## src/rtl/exe_pkg.sv

```systemverilog
// Shared types and constants for the execution-unit sequencer and its neighbours.
// Status bit positions must agree with the execution unit's status word.
package exe_pkg;

    localparam int EXE_STATUS_W = 4;

    localparam int OVF_BIT    = 0;
    localparam int ERROR_BIT  = 1;
    localparam int EVEN_BIT   = 2;
    localparam int SINGLE_BIT = 3;

    typedef enum logic [1:0] {
        OP_SUB = 2'b00,
        OP_CMP = 2'b01,
        OP_SHL = 2'b10,
        OP_CHG = 2'b11
    } exe_op_t;

    typedef enum logic [1:0] {
        S_IDLE,
        S_ISSUE,
        S_CAPT,
        S_RESP
    } drv_state_t;

endpackage

```

## src/rtl/exe_cmd_fifo.sv

```systemverilog
// Small command FIFO for the sequencer: registered pointers and occupancy count.
// The head is read combinationally from storage; a push into an empty FIFO shows up one cycle later.
module exe_cmd_fifo #(
    parameter int W     = 18,
    parameter int DEPTH = 4
) (
    input  logic         i_clk,
    input  logic         i_rst,
    input  logic         push,
    input  logic [W-1:0] wr_data,
    input  logic         pop,
    output logic         full,
    output logic         empty,
    output logic [W-1:0] head
);

    localparam int PW = $clog2(DEPTH);
    localparam logic [PW:0] FULL_CNT = (PW+1)'(DEPTH);

    logic [PW-1:0] wr_ptr;
    logic [PW-1:0] rd_ptr;
    logic [PW:0]   count;
    logic [W-1:0]  mem [DEPTH];
    logic          do_push;
    logic          do_pop;

    assign full    = (count == FULL_CNT);
    assign empty   = (count == '0);
    assign do_push = push && !full;
    assign do_pop  = pop && !empty;
    assign head    = mem[rd_ptr];

    always_ff @(posedge i_clk or negedge i_rst) begin
        if (!i_rst) begin
            wr_ptr <= '0;
            rd_ptr <= '0;
            count  <= '0;
        end else begin
            if (do_push) wr_ptr <= wr_ptr + PW'(1);
            if (do_pop)  rd_ptr <= rd_ptr + PW'(1);
            case ({do_push, do_pop})
                2'b10:   count <= count + (PW+1)'(1);
                2'b01:   count <= count - (PW+1)'(1);
                default: count <= count;
            endcase
        end
    end

    // Storage needs no reset: only entries counted as valid are ever read.
    always_ff @(posedge i_clk) begin
        if (do_push) mem[wr_ptr] <= wr_data;
    end

endmodule

```

## src/rtl/exe_seq_driver.sv

```systemverilog
// Command sequencer for the execution unit: issues buffered commands one at a time,
// captures result/status two cycles after issue and hands them out with a saturating error count.
module exe_seq_driver
    import exe_pkg::*;
#(
    parameter int BITS  = 8,
    parameter int DEPTH = 4
) (
    input  logic                    i_clk,
    input  logic                    i_rst,
    input  logic                    in_cmd_valid,
    output logic                    o_cmd_ready,
    input  logic [BITS-1:0]         in_cmd_a,
    input  logic [BITS-1:0]         in_cmd_b,
    input  logic [1:0]              in_cmd_op,
    output logic [BITS-1:0]         o_exe_a,
    output logic [BITS-1:0]         o_exe_b,
    output logic [1:0]              o_exe_op,
    input  logic [BITS-1:0]         in_exe_out,
    input  logic [EXE_STATUS_W-1:0] in_exe_status,
    output logic                    o_res_valid,
    input  logic                    in_res_ready,
    output logic [BITS-1:0]         o_res_data,
    output logic [EXE_STATUS_W-1:0] o_res_status,
    output logic [1:0]              o_res_op,
    output logic [7:0]              o_err_cnt,
    output logic                    o_busy
);

    localparam int CW = 2*BITS + 2;

    drv_state_t      state;
    drv_state_t      state_nxt;
    logic            fifo_full;
    logic            fifo_empty;
    logic            fifo_pop;
    logic [CW-1:0]   fifo_head;

    assign o_cmd_ready = !fifo_full;
    assign o_res_valid = (state == S_RESP);
    assign o_busy      = (state != S_IDLE) || !fifo_empty;

    exe_cmd_fifo #(
        .W     (CW),
        .DEPTH (DEPTH)
    ) u_fifo (
        .i_clk   (i_clk),
        .i_rst   (i_rst),
        .push    (in_cmd_valid),
        .wr_data ({in_cmd_op, in_cmd_b, in_cmd_a}),
        .pop     (fifo_pop),
        .full    (fifo_full),
        .empty   (fifo_empty),
        .head    (fifo_head)
    );

    always_ff @(posedge i_clk or negedge i_rst) begin
        if (!i_rst) state <= S_IDLE;
        else        state <= state_nxt;
    end

    always_comb begin
        state_nxt = state;
        fifo_pop  = 1'b0;
        case (state)
            S_IDLE: begin
                if (!fifo_empty) begin
                    fifo_pop  = 1'b1;
                    state_nxt = S_ISSUE;
                end
            end
            S_ISSUE: state_nxt = S_CAPT;
            S_CAPT:  state_nxt = S_RESP;
            S_RESP: begin
                if (in_res_ready) begin
                    if (!fifo_empty) begin
                        fifo_pop  = 1'b1;
                        state_nxt = S_ISSUE;
                    end else begin
                        state_nxt = S_IDLE;
                    end
                end
            end
            default: state_nxt = S_IDLE;
        endcase
    end

    // Operands only change on a pop, so they hold through CAPT/RESP/IDLE.
    always_ff @(posedge i_clk or negedge i_rst) begin
        if (!i_rst) begin
            o_exe_a  <= '0;
            o_exe_b  <= '0;
            o_exe_op <= '0;
        end else if (fifo_pop) begin
            {o_exe_op, o_exe_b, o_exe_a} <= fifo_head;
        end
    end

    always_ff @(posedge i_clk or negedge i_rst) begin
        if (!i_rst) begin
            o_res_data   <= '0;
            o_res_status <= '0;
            o_res_op     <= '0;
            o_err_cnt    <= '0;
        end else if (state == S_CAPT) begin
            o_res_data   <= in_exe_out;
            o_res_status <= in_exe_status;
            o_res_op     <= o_exe_op;
            if (in_exe_status[ERROR_BIT] && (o_err_cnt != 8'hFF))
                o_err_cnt <= o_err_cnt + 8'd1;
        end
    end

endmodule

```

## config.mk

```make
export PLATFORM = asap7
export DESIGN_NAME = exe_seq_driver
export DESIGN_NICKNAME = d
export VERILOG_FILES = /design/src/rtl/exe_pkg.sv /design/src/rtl/exe_cmd_fifo.sv /design/src/rtl/exe_seq_driver.sv
export SDC_FILE = /design/constraint.sdc
export NUM_CORES = 1
export LEC_CHECK = 0
export ABC_CLOCK_PERIOD_IN_PS = 600
export BUFFER_PORTS_ARGS = -buffer_cell BUFx2_ASAP7_75t_R
export CAP_MARGIN = 0
export CORE_MARGIN = 1.2
export CORE_UTILIZATION = 63
export CORNER = TC
export CTS_CLUSTER_DIAMETER = 50
export DETAILED_ROUTE_END_ITERATION = 8
export PLACE_DENSITY = 0.87
export SYNTH_ARGS = -nofsm -noshare
export SYNTH_HDL_FRONTEND = slang
export SYNTH_SLANG_ARGS = --single-unit
```

## constraint.sdc

```tcl
# times in ps, capacitances in fF
create_clock -name i_clk -period 600 [get_ports i_clk]
set_input_delay 120 -clock i_clk [delete_from_list [all_inputs] [get_ports i_clk]]
set_output_delay 120 -clock i_clk [all_outputs]
set_load 2 [all_outputs]
```

Yosys cells after proc, flatten, opt, wreduce, memory -nomap -nowiden
Memories as Yosys holds them, arrays and structs flattened. A register that Yosys moved wholly into a read port is not among the register bits.
Index checks and enable logic that the tools add are counted.
- bits in writable memories: 72
- memories: 1
- register bits: 31
- input bits: 34
- logic and storage cells: 46
- output and inout bits: 43
- add/sub/neg operators: 5
- muxes and demuxes: 10
- eq/ne operators: 9
- reduce and logical (&&, ||, !) cells: 13
- memory list (name ; depth ; width ; rd ports ; clocked after memory_dff ; write ports ; RTL line ; text):
    u_fifo.mem ; 4 ; 18 ; 1 ; 1 ; 1 ; exe_cmd_fifo.sv:23 ; logic [W-1:0] mem [DEPTH];
- operators with widths (operator ; number):
    8-bit by 1-bit adder with 8-bit output, second input constant ; 1
    8-bit != test, second input constant ; 1
    2-bit case mux with 4 select lines ; 1
    2-bit == test, second input constant ; 3
    3-bit case mux with 2 select lines ; 1
    1-bit 2-to-1 mux ; 5
    2-bit by 1-bit adder with 2-bit output, second input constant ; 2
    2-bit by 1-bit == test with 1-bit output, second input constant ; 2
    2-bit 2-to-1 mux ; 2
    2-bit AND reduction ; 2
    2-bit nonzero test ; 2
    3-bit by 1-bit adder with 3-bit output, second input constant ; 1
    3-bit == test, second input constant ; 1
    1-bit logical AND ; 3
    1-bit logical NOT ; 3
    3-bit logical NOT ; 1
    3-bit by 1-bit subtractor with 3-bit output, second input constant ; 1
    2-bit logical NOT ; 1
    2-bit by 1-bit != test with 1-bit output, second input constant ; 1
    2-bit != test, second input constant ; 1
    1-bit case mux with 2 select lines ; 1
    1-bit logical OR ; 1

Logic depth before layout (Yosys ltp)
Gate-level depths: netlist of the first run.
- word-level depth: 7
- mapped depth: 7

By module
From an unflattened synthesis of the first run, not the netlist that was laid out.
- cell total of the unflattened synthesis: 614
- area, all modules: 82.683 sq um
- modules (own cells, without submodules) (module ; sequential area each (sq um) ; area an instance (sq um) ; instances ; cells an instance):
    exe_cmd_fifo ; 23.649 ; 54.704 ; 1 ; 421
    exe_seq_driver ; 15.921 ; 27.979 ; 1 ; 193

Least setup slack after synthesis of the first run
Ideal clock, no wire load.
- path type: register to output
- start point: register u_fifo.count[1]
- end point: output port o_busy
- arrival: 177.7 ps
- data required time: 480.0 ps
- slack: 302.3 ps
- cell stages (with the launch flop): 4
- cells stage by stage: DFFASRHQNx1 AND3x1 BUFx2 NAND2x1
- longest elaborated chain between the ends: 3
- RTL lines (element ; RTL line ; text):
    start: declaration ; exe_cmd_fifo.sv:22 ; logic [PW:0] count;
    start signal: assignment ; exe_cmd_fifo.sv:42 ; 2'b10: count <= count + (PW+1)'(1);
    start signal: assignment ; exe_cmd_fifo.sv:43 ; 2'b01: count <= count - (PW+1)'(1);
    start signal: assignment ; exe_cmd_fifo.sv:44 ; default: count <= count;
    3-bit logical NOT ; exe_cmd_fifo.sv:28 ; assign empty = (count == '0);
    1-bit logical NOT ; exe_seq_driver.sv:41 ; assign o_busy = (state != S_IDLE) || !fifo_empty;
    1-bit logical OR ; exe_seq_driver.sv:41 ;
    end: declaration ; exe_seq_driver.sv:27 ; output logic o_busy
Every way passes these cells.

Final worst setup path of the first run
- start point: register u_fifo.count[0]
- end point: output port o_busy
Same word-level chain as after synthesis.

==> results.ini, run 1 <==
[synthesis]
post_synth_num_cell_types = 36
synth_simple_gate_area_share_pct = 19.1
synth_adder_area_share_pct = 0
netlist_instances = 625
syn_area_per_cell_sq_um = 0.131
seq_area_frac_synth_pct = 48.2
synthXorXnorAreaFrac_pct = 1.83
largest_family_of_logic_cells_by_synthesized_area = compound AO/OA/AOI/OAI gates
synth_warnings = 1
synth.cell_area_sq_um = 82.2
synth.ff_latch_count = 121
complex_gate_fraction_of_the_synthesized_area_pct = 20.0

[drt]
m4_wirelength_microns = 171
avgViaCountPerCell = 6.87
first_pass_iters = 4
detail_route.drc_violations = 0
num_vias = 5661
post_drt_wl_per_cell_microns = 1.84
dr_iter_0_viols = 137
number_of_antenna_violating_nets_in_the_routed_design = 0
m3WireLength_microns = 755
total_routed_wire_length_on_the_m2_layer_microns = 548
postRouteWirelength_mm = 1.52

[pwr]
total_power_mw = 1.37
seqPwrFrac_pct = 38.3
sw_frac_of_total_pct = 34.3
ir_drop_mv = 4.37
combinationalPowerShare_pct = 42.7
clock_power_share_pct = 19.0
switchingPower_uw = 470
p_int_uw = 901
power_leakage_nw = 70.2
power_density_nw_per_um2 = 14600

[timing]
setup_tns_ps = 0
slew_headroom_pct = 30.2
finalClockSkew_ps = 4.73
fmax_ghz = 2.24
timing.final.hold_violations = 0
final_setup_vio_count = 0
period_share_pct = 74.5
timing_worst_slew_pin_value_ps = 223
grt_setup_unrepaired = false
number_of_pins_exceeding_their_max_slew_limit_in_the_final_report = 0
fin_crit_ps = 447

[setup_path]
worst-path-max-fanout = 23
worst_reg2reg_path_startpoint = u_fifo.count[0]
endpoint_of_the_most_critical_register_to_register_path = o_exe_a[3]
crit_slowest_cell = AND3x1_ASAP7_75t_R
critical_path.startpoint_type = register
worst_r2r_path_depth = 3
cell_family_with_most_cp_delay = simple AND/OR/NAND/NOR gates
crit_type = reg -> out
end_kind = primary output
worst-path-buf-inv = 1
worstSetupPathDepth = 3
regToRegSetupSlack_ps = 214
critical_path.cell_chain = AND3x1, NAND2x1, BUFx2
critical_path_arrival_ps = 327
timing.critical_path.slowest_cell_delay_ps = 113
cp_data_required_time_ps = 480

[clock_network]
cts-root-buf = BUFx4_ASAP7_75t_R
cts_hold_buffers = 0
cts-htree-levels = 4
buffers_inserted_during_post_cts_setup_optimization = 0
num_cts_buffers = 17
cts.repair.resized = 0
tritoncts_num_sinks = 121
tritoncts = done
clkLatencyLatePin_ps = 82
max-clock-path-buffers = 2
clkSlewWorstSetupHoldPaths_ps = 13

[global_route]
grt_use_total_pct = 9.81
via_count_of_the_first_global_routing_pass = 5342
grt_remaining_overflow = 0
grt_max_degree = 74
grt_first_pass_wirelength_mm = 2.46

[hold_path]
min_delay_path_depth = 1
hold_crit_path_type = reg -> reg
min_to = o_res_status[1]
timing.hold.worst.start = o_res_status[1]

[run_status]
status = complete, no violations

[floorplanning]
rows = 41
fp.dieW_microns = 13.8
initial_utilization_pct = 65.5
core_area_sq_um = 126
die-area_sq_um = 191
die_height_microns = 13.8
i_o_pins = 77

[placement]
detailed_place.area_sq_um = 88.9
detailedPlacementHpwl_mm = 1.02
placed_cells = 792
portBuffers = 76
placer_congestion = 0.556

[final_layout]
synthesis_to_finish_area_growth_pct = 14.6
nFillCells = 604
diodes = 0
post_route_cells_drive_above_1_share_pct = 28.3
stdcell_area_sq_um = 94.2
layout.cells.non_filler = 824
fin_nets = 763

[job]
drv.max_cap_violation_count = 0

==> stage by stage <==
stage	setup WS [ps]	util (%)	hold WS (ps)
detailed placement	211	70.8	57.6
finish	153	75.0	56.8
global route	136	75.0	54.7
CTS	149	75.0	57.3
global placement	215	70.8	57.2
floorplan	302	-	55.2
==> layout make-up <==
class	instances	area (sq um)	area share, %
Tie cell	49	2.14	2.28
Multi-Input combinational cell	338	33.6	35.7
Tap cell	82	2.39	2.54
Timing Repair Buffer	79	5.80	6.16
Clock buffer	32	5.26	5.59
Inverter	123	5.41	5.74
Sequential cell	121	39.6	42.0
==> placed cells by master (no fill, tap or decap), drive strengths merged, types with 6 or more instances in the layout <==
cell type    n
AND3        73
AO21        86
BUF        111
DFFASRHQN   49
DFFHQN      72
INV        123
NAND2       44
NOR2        17
OA21        24
OA211       39
OR3          6
OR4         22
TIEHI       49
XNOR2        8
==> flip-flops by register name, indices dropped and copies added (netlist names) <==
register	flops
u_fifo.count	3
o_exe_op	2
u_fifo.rd_ptr	2
o_err_cnt	8
u_fifo.wr_ptr	2
o_res_status	4
state	2
o_exe_a	8
o_exe_b	8
o_res_data	8
o_res_op	2
u_fifo.mem	72
==> worst max-delay path by stage <==
stage | from | endpoint | slack, ps
6_report | u_fifo.count[0] | o_busy | 153
5_1_grt | u_fifo.count[0] | o_busy | 136
4_1_cts | u_fifo.count[0] | o_busy | 149
3_5_place_dp | in_cmd_valid | u_fifo.mem[1][1] | 211
3_3_place_gp | in_cmd_valid | u_fifo.mem[1][15] | 215
2_1_floorplan | u_fifo.count[1] | o_busy | 302
==> cells in the mapped netlist <==
cell,n,share of area [%]
AND3x1_ASAP7_75t_R,73,7.8
AOI211x1_ASAP7_75t_R,1,0.21
NOR2x2_ASAP7_75t_R,1,0.18
INVx3_ASAP7_75t_R,1,0.089
XNOR2x1_ASAP7_75t_R,4,0.85
AND4x1_ASAP7_75t_R,2,0.25
NAND2x2_ASAP7_75t_R,4,0.71
OA31x2_ASAP7_75t_R,1,0.27
BUFx3_ASAP7_75t_R,13,1.4
OR3x1_ASAP7_75t_R,6,0.64
AO21x2_ASAP7_75t_R,19,2.4
DFFHQNx1_ASAP7_75t_R,72,26
AND2x4_ASAP7_75t_R,1,0.18
AO21x1_ASAP7_75t_R,67,7.1
NOR2x1_ASAP7_75t_R,16,1.7
NAND2x1_ASAP7_75t_R,40,4.3
OA211x2_ASAP7_75t_R,39,5.5
OR2x2_ASAP7_75t_R,1,0.11
TIEHIx1_ASAP7_75t_R,1,0.053
INVx1_ASAP7_75t_R,122,6.5
AO211x2_ASAP7_75t_R,1,0.28
AND2x2_ASAP7_75t_R,1,0.11
BUFx2_ASAP7_75t_R,23,2.0
BUFx4f_ASAP7_75t_R,4,0.57
BUFx6f_ASAP7_75t_R,2,0.35
AOI21x1_ASAP7_75t_R,1,0.14
OA21x2_ASAP7_75t_R,24,3.0
OA221x2_ASAP7_75t_R,1,0.28
DFFASRHQNx1_ASAP7_75t_R,49,23
XNOR2x2_ASAP7_75t_R,4,0.78
AND5x1_ASAP7_75t_R,1,0.14
XOR2x2_ASAP7_75t_R,1,0.20
OAI21x1_ASAP7_75t_R,3,0.43
OR4x1_ASAP7_75t_R,22,2.7
OR5x1_ASAP7_75t_R,2,0.28
AOI22x1_ASAP7_75t_R,2,0.35
==> metal layers <==
| layer | GRT usage (%) | vias to the layer above | part of all wire [%] |
|---|---|---|---|
| M7 | 0 | - | 0 |
| M6 | 0 | 0 | 0 |
| M5 | 3.04 | 0 | 2.8 |
| M4 | 3.20 | 50 | 11 |
| M3 | 20.3 | 370 | 50 |
| M2 | 21.4 | 3027 | 36 |
| M1 | - | 2214 | - |
==> worst reg2reg max path, stage delays in order, from the launching register on <==
cell and delay [ps]:
DFFASRHQNx1_ASAP7_75t_R 87, AND3x1_ASAP7_75t_R 113, NOR2x1_ASAP7_75t_R 123, OA21x2_ASAP7_75t_R 56
==> cells by family after synthesis <==
family,Yosys count
AND/OR/NAND/NOR,170
buffers and inverters,165
flip-flops,121
other,1
XOR/XNOR,9
AO/OA/AOI/OAI,159
==> power groups by stage <==
stage	combinational (mW)	sequential [mW]	clock (mW)
2_1_floorplan	0.528	0.509	0
3_3_place_gp	0.573	0.528	0
3_5_place_dp	0.582	0.531	0
4_1_cts	0.586	0.525	0.262
5_1_grt	0.615	0.531	0.270
6_report	0.586	0.524	0.260
No activity file was read; power rests on OpenSTA's default activity.
==> run 2, diff against run 1 <==
Settings changed: ABC_AREA set to 1, ABC_CLOCK_PERIOD_IN_PS 600 to 390, CORE_UTILIZATION 63 to 53, PLACE_DENSITY 0.87 to 0.78.
Clock period 600 ps to 390 ps, I/O delays scaled along.
==> results.ini, run 2 <==
[placement]
detailed_place.area_sq_um = 88.3  ; -0.64%
placer_congestion = 0.532  ; -4.3%
portBuffers = 76  ; unchanged
detailedPlacementHpwl_microns = 930  ; -8.6%

[timing]
period_share_pct = 87.4
timing_worst_slew_pin_value_ps = 229  ; +5.43 ps
finalClockSkew_ps = 5.11  ; +0.381 ps
number_of_pins_exceeding_their_max_slew_limit_in_the_final_report = 0  ; unchanged
setup_tns_ps = 0  ; unchanged
slew_headroom_pct = 28.5  ; -1.7 points
timing.final.hold_violations = 0  ; unchanged
fmax_ghz = 2.94
grt_setup_unrepaired = false
final_setup_vio_count = 0  ; unchanged
fin_crit_ps = 341

[setup_path]
critical_path.startpoint_type = register
crit_type = reg -> reg
worst-path-max-fanout = 36  ; +57%
cp_data_required_time_ps = 464  ; -16 ps
critical_path_arrival_ps = 415  ; +88 ps
end_kind = register

[final_layout]
nFillCells = 807  ; +34%
most_frequent_standard_cell_in_the_layout_excluding_fill_and_tap_cells = AO21x1_ASAP7_75t_R
largest_register_ffs = 72  ; unchanged
most_flop_heavy_register = u_fifo.mem
stdcell_area_sq_um = 93.4  ; -0.84%
layout.cells.most_common_list = AO21x1_ASAP7_75t_R (110), BUFx2_ASAP7_75t_R (79), DFFHQNx1_ASAP7_75t_R (72), NOR2x1_ASAP7_75t_R (61), INVx1_ASAP7_75t_R (56)
post_route_cells_drive_above_1_share_pct = 29.6  ; +1.3 points
fin_nets = 726  ; -4.8%
fin_util_pct = 62.7  ; -12 points
diodes = 0  ; unchanged
synthesis_to_finish_area_growth_pct = 16.1

[clock_network]
clkSlewWorstSetupHoldPaths_ps = 14  ; about the same
buffers_inserted_during_post_cts_setup_optimization = 0  ; unchanged
cts_hold_buffers = 0  ; unchanged
tritoncts = done
cts.repair.resized = 0  ; unchanged
tritoncts_num_sinks = 121  ; unchanged
num_cts_buffers = 17  ; unchanged
cts-htree-levels = 4  ; unchanged
max-clock-path-buffers = 2  ; unchanged
clkLatencyLatePin_ps = 82  ; about the same
cts-root-buf = BUFx4_ASAP7_75t_R

[global_route]
grt_use_total_pct = 7.98  ; -1.8 points
grt_max_degree = 50  ; -32%
via_count_of_the_first_global_routing_pass = 4968  ; -7.0%
grt_remaining_overflow = 0  ; unchanged
grt_first_pass_wirelength_mm = 2.24  ; -9.0%

[drt]
m3WireLength_microns = 646  ; -14%
dr_iter_0_viols = 146  ; +6.6%
avgViaCountPerCell = 6.54  ; -4.7%
total_routed_wire_length_on_the_m2_layer_microns = 525  ; -4.2%
postRouteWirelength_mm = 1.35  ; -11%
number_of_antenna_violating_nets_in_the_routed_design = 0  ; unchanged
post_drt_wl_per_cell_microns = 1.70  ; -7.8%
m4_wirelength_microns = 133  ; -22%
detail_route.drc_violations = 0  ; unchanged
first_pass_iters = 3  ; -1
num_vias = 5203  ; -8.1%

[pwr]
combinationalPowerShare_pct = 44.5  ; +1.8 points
power_leakage_nw = 68.5  ; -2.3%
sw_frac_of_total_pct = 34.9  ; +0.63 points
seqPwrFrac_pct = 37.6  ; -0.7 points
p_int_mw = 1.40  ; +55%
power_density_nw_per_um2 = 23000  ; +58%
ir_drop_mv = 5.36  ; +23%
switchingPower_uw = 751  ; +60%
clock_power_share_pct = 18.0  ; -1.0 points

[synthesis]
seq_area_frac_synth_pct = 49.2  ; +1.1 points
yosys-top-cells-count = AO21x1_ASAP7_75t_R (110), DFFHQNx1_ASAP7_75t_R (72), NOR2x1_ASAP7_75t_R (61), INVx1_ASAP7_75t_R (55)
synth_top_cell_by_area = DFFHQNx1_ASAP7_75t_R
synth.cell_area_sq_um = 80.4  ; -2.1%
synth_warnings = 1  ; unchanged
post_synth_num_cell_types = 28  ; -22%
synth.ff_latch_count = 121  ; unchanged
syn_area_per_cell_sq_um = 0.141  ; +7.5%
synthArstFlopShare_pct = 40.5  ; unchanged
post-synth-top-area-fraction_pct = 26.1  ; +0.56 points
postSynth.topFlopCell = DFFHQNx1_ASAP7_75t_R
yosys.cell_count.top_type = AO21x1_ASAP7_75t_R
netlist_instances = 569  ; -9.0%
cell_types_occupying_the_most_area_after_synthesis = DFFHQNx1_ASAP7_75t_R (26%), DFFASRHQNx1_ASAP7_75t_R (23%), AO21x1_ASAP7_75t_R (12%)

[job]
drv.max_cap_violation_count = 0  ; unchanged

[floorplanning]
die_height_microns = 14.7  ; +6.5%
i_o_pins = 77  ; unchanged
rows = 45  ; +9.8%
initial_utilization_pct = 54.0  ; -11 points
die-area_sq_um = 217  ; +13%
core_area_sq_um = 149  ; +19%
fp.dieW_microns = 14.7  ; +6.5%

[hold_path]
hold_crit_path_type = in -> reg

[run_status]
status = complete, no violations

==> run 2: stage by stage <==
step	std cells	setup slack (ps)	power (mW)	hold WS [ps]
floorplan	617	101	1.65	54.8
global route	795	36.0	2.23	19.1
finish	795	49.3	2.15	23.4
detailed placement	763	55.7	1.78	57.1
CTS	795	53.5	2.16	21.0
global placement	763	63.0	1.76	56.8
==> run 2: logic make-up (layout without fill, tap and decap cells) <==
logic type / count (synthesis) / in the layout / synth area share (%)
buf+inv: 87 / 175 / 7.31
compound gates: 205 / 205 / 24.7
other cells: 1 / 49 / 0.0544
xor+xnor: 12 / 12 / 2.39
simple gates: 143 / 143 / 16.3
flops: 121 / 121 / 49.2
==> run 2: final timing paths <==
kind / startpoint / to / slack (ps) / cells past startpoint
min in group asynchronous: i_rst / o_err_cnt[2] / 36 / 1
max in group asynchronous: i_rst / o_exe_b[2] / 297 / 1
max: u_fifo.count[0] / u_fifo.mem[0][10] / 49 / 7
min reg2reg: o_exe_a[6] / o_exe_a[6] / 56 / 1
min: in_cmd_a[4] / u_fifo.mem[2][4] / 23 / 2
max reg2reg: u_fifo.count[0] / u_fifo.mem[0][10] / 49 / 7
==> run 2: power by group through the flow <==
stage / Combinational, mW / Clock (mW) / Sequential, mW
after floorplan: 0.845 / 0 / 0.803
after global placement: 0.946 / 0 / 0.815
after detailed placement: 0.958 / 0 / 0.818
after CTS: 0.963 / 0.391 / 0.808
after global routing: 1.01 / 0.403 / 0.820
final: 0.957 / 0.386 / 0.808
==> run 2: layer usage <==
layer | global-route usage, % | vias to the layer above | share of wire (%)
M3 | 15.7 | 274 | 48
M1 | - | 2048 | -
M2 | 17.9 | 2832 | 39
M6 | 0 | 0 | 0
M4 | 2.58 | 49 | 9.8
M7 | 0 | - | 0
M5 | 2.97 | 0 | 3.5
==> run 2: final cells by class <==
| class | instances | area, sq um | share of cell area [%] |
|---|---|---|---|
| sequential | 121 | 39.6 | 42.4 |
| multi-input combinational | 360 | 34.9 | 37.4 |
| timing repair buffer | 86 | 6.53 | 7.00 |
| clock buffer | 26 | 4.64 | 4.97 |
| tap | 90 | 2.62 | 2.81 |
| inverter | 57 | 2.54 | 2.72 |
| tie | 49 | 2.14 | 2.30 |
| clock inverter | 6 | 0.408 | 0.437 |
==> run 2: worst max-delay path: stages (launching register included) <==
cell and delay (ps):
DFFASRHQNx1_ASAP7_75t_R 76, NAND2x2_ASAP7_75t_R 30, OAI21x1_ASAP7_75t_R 43, INVx3_ASAP7_75t_R 22, NAND2x2_ASAP7_75t_R 17, NOR2x2_ASAP7_75t_R 75
NOR2x1_ASAP7_75t_R 27, AO21x2_ASAP7_75t_R 30
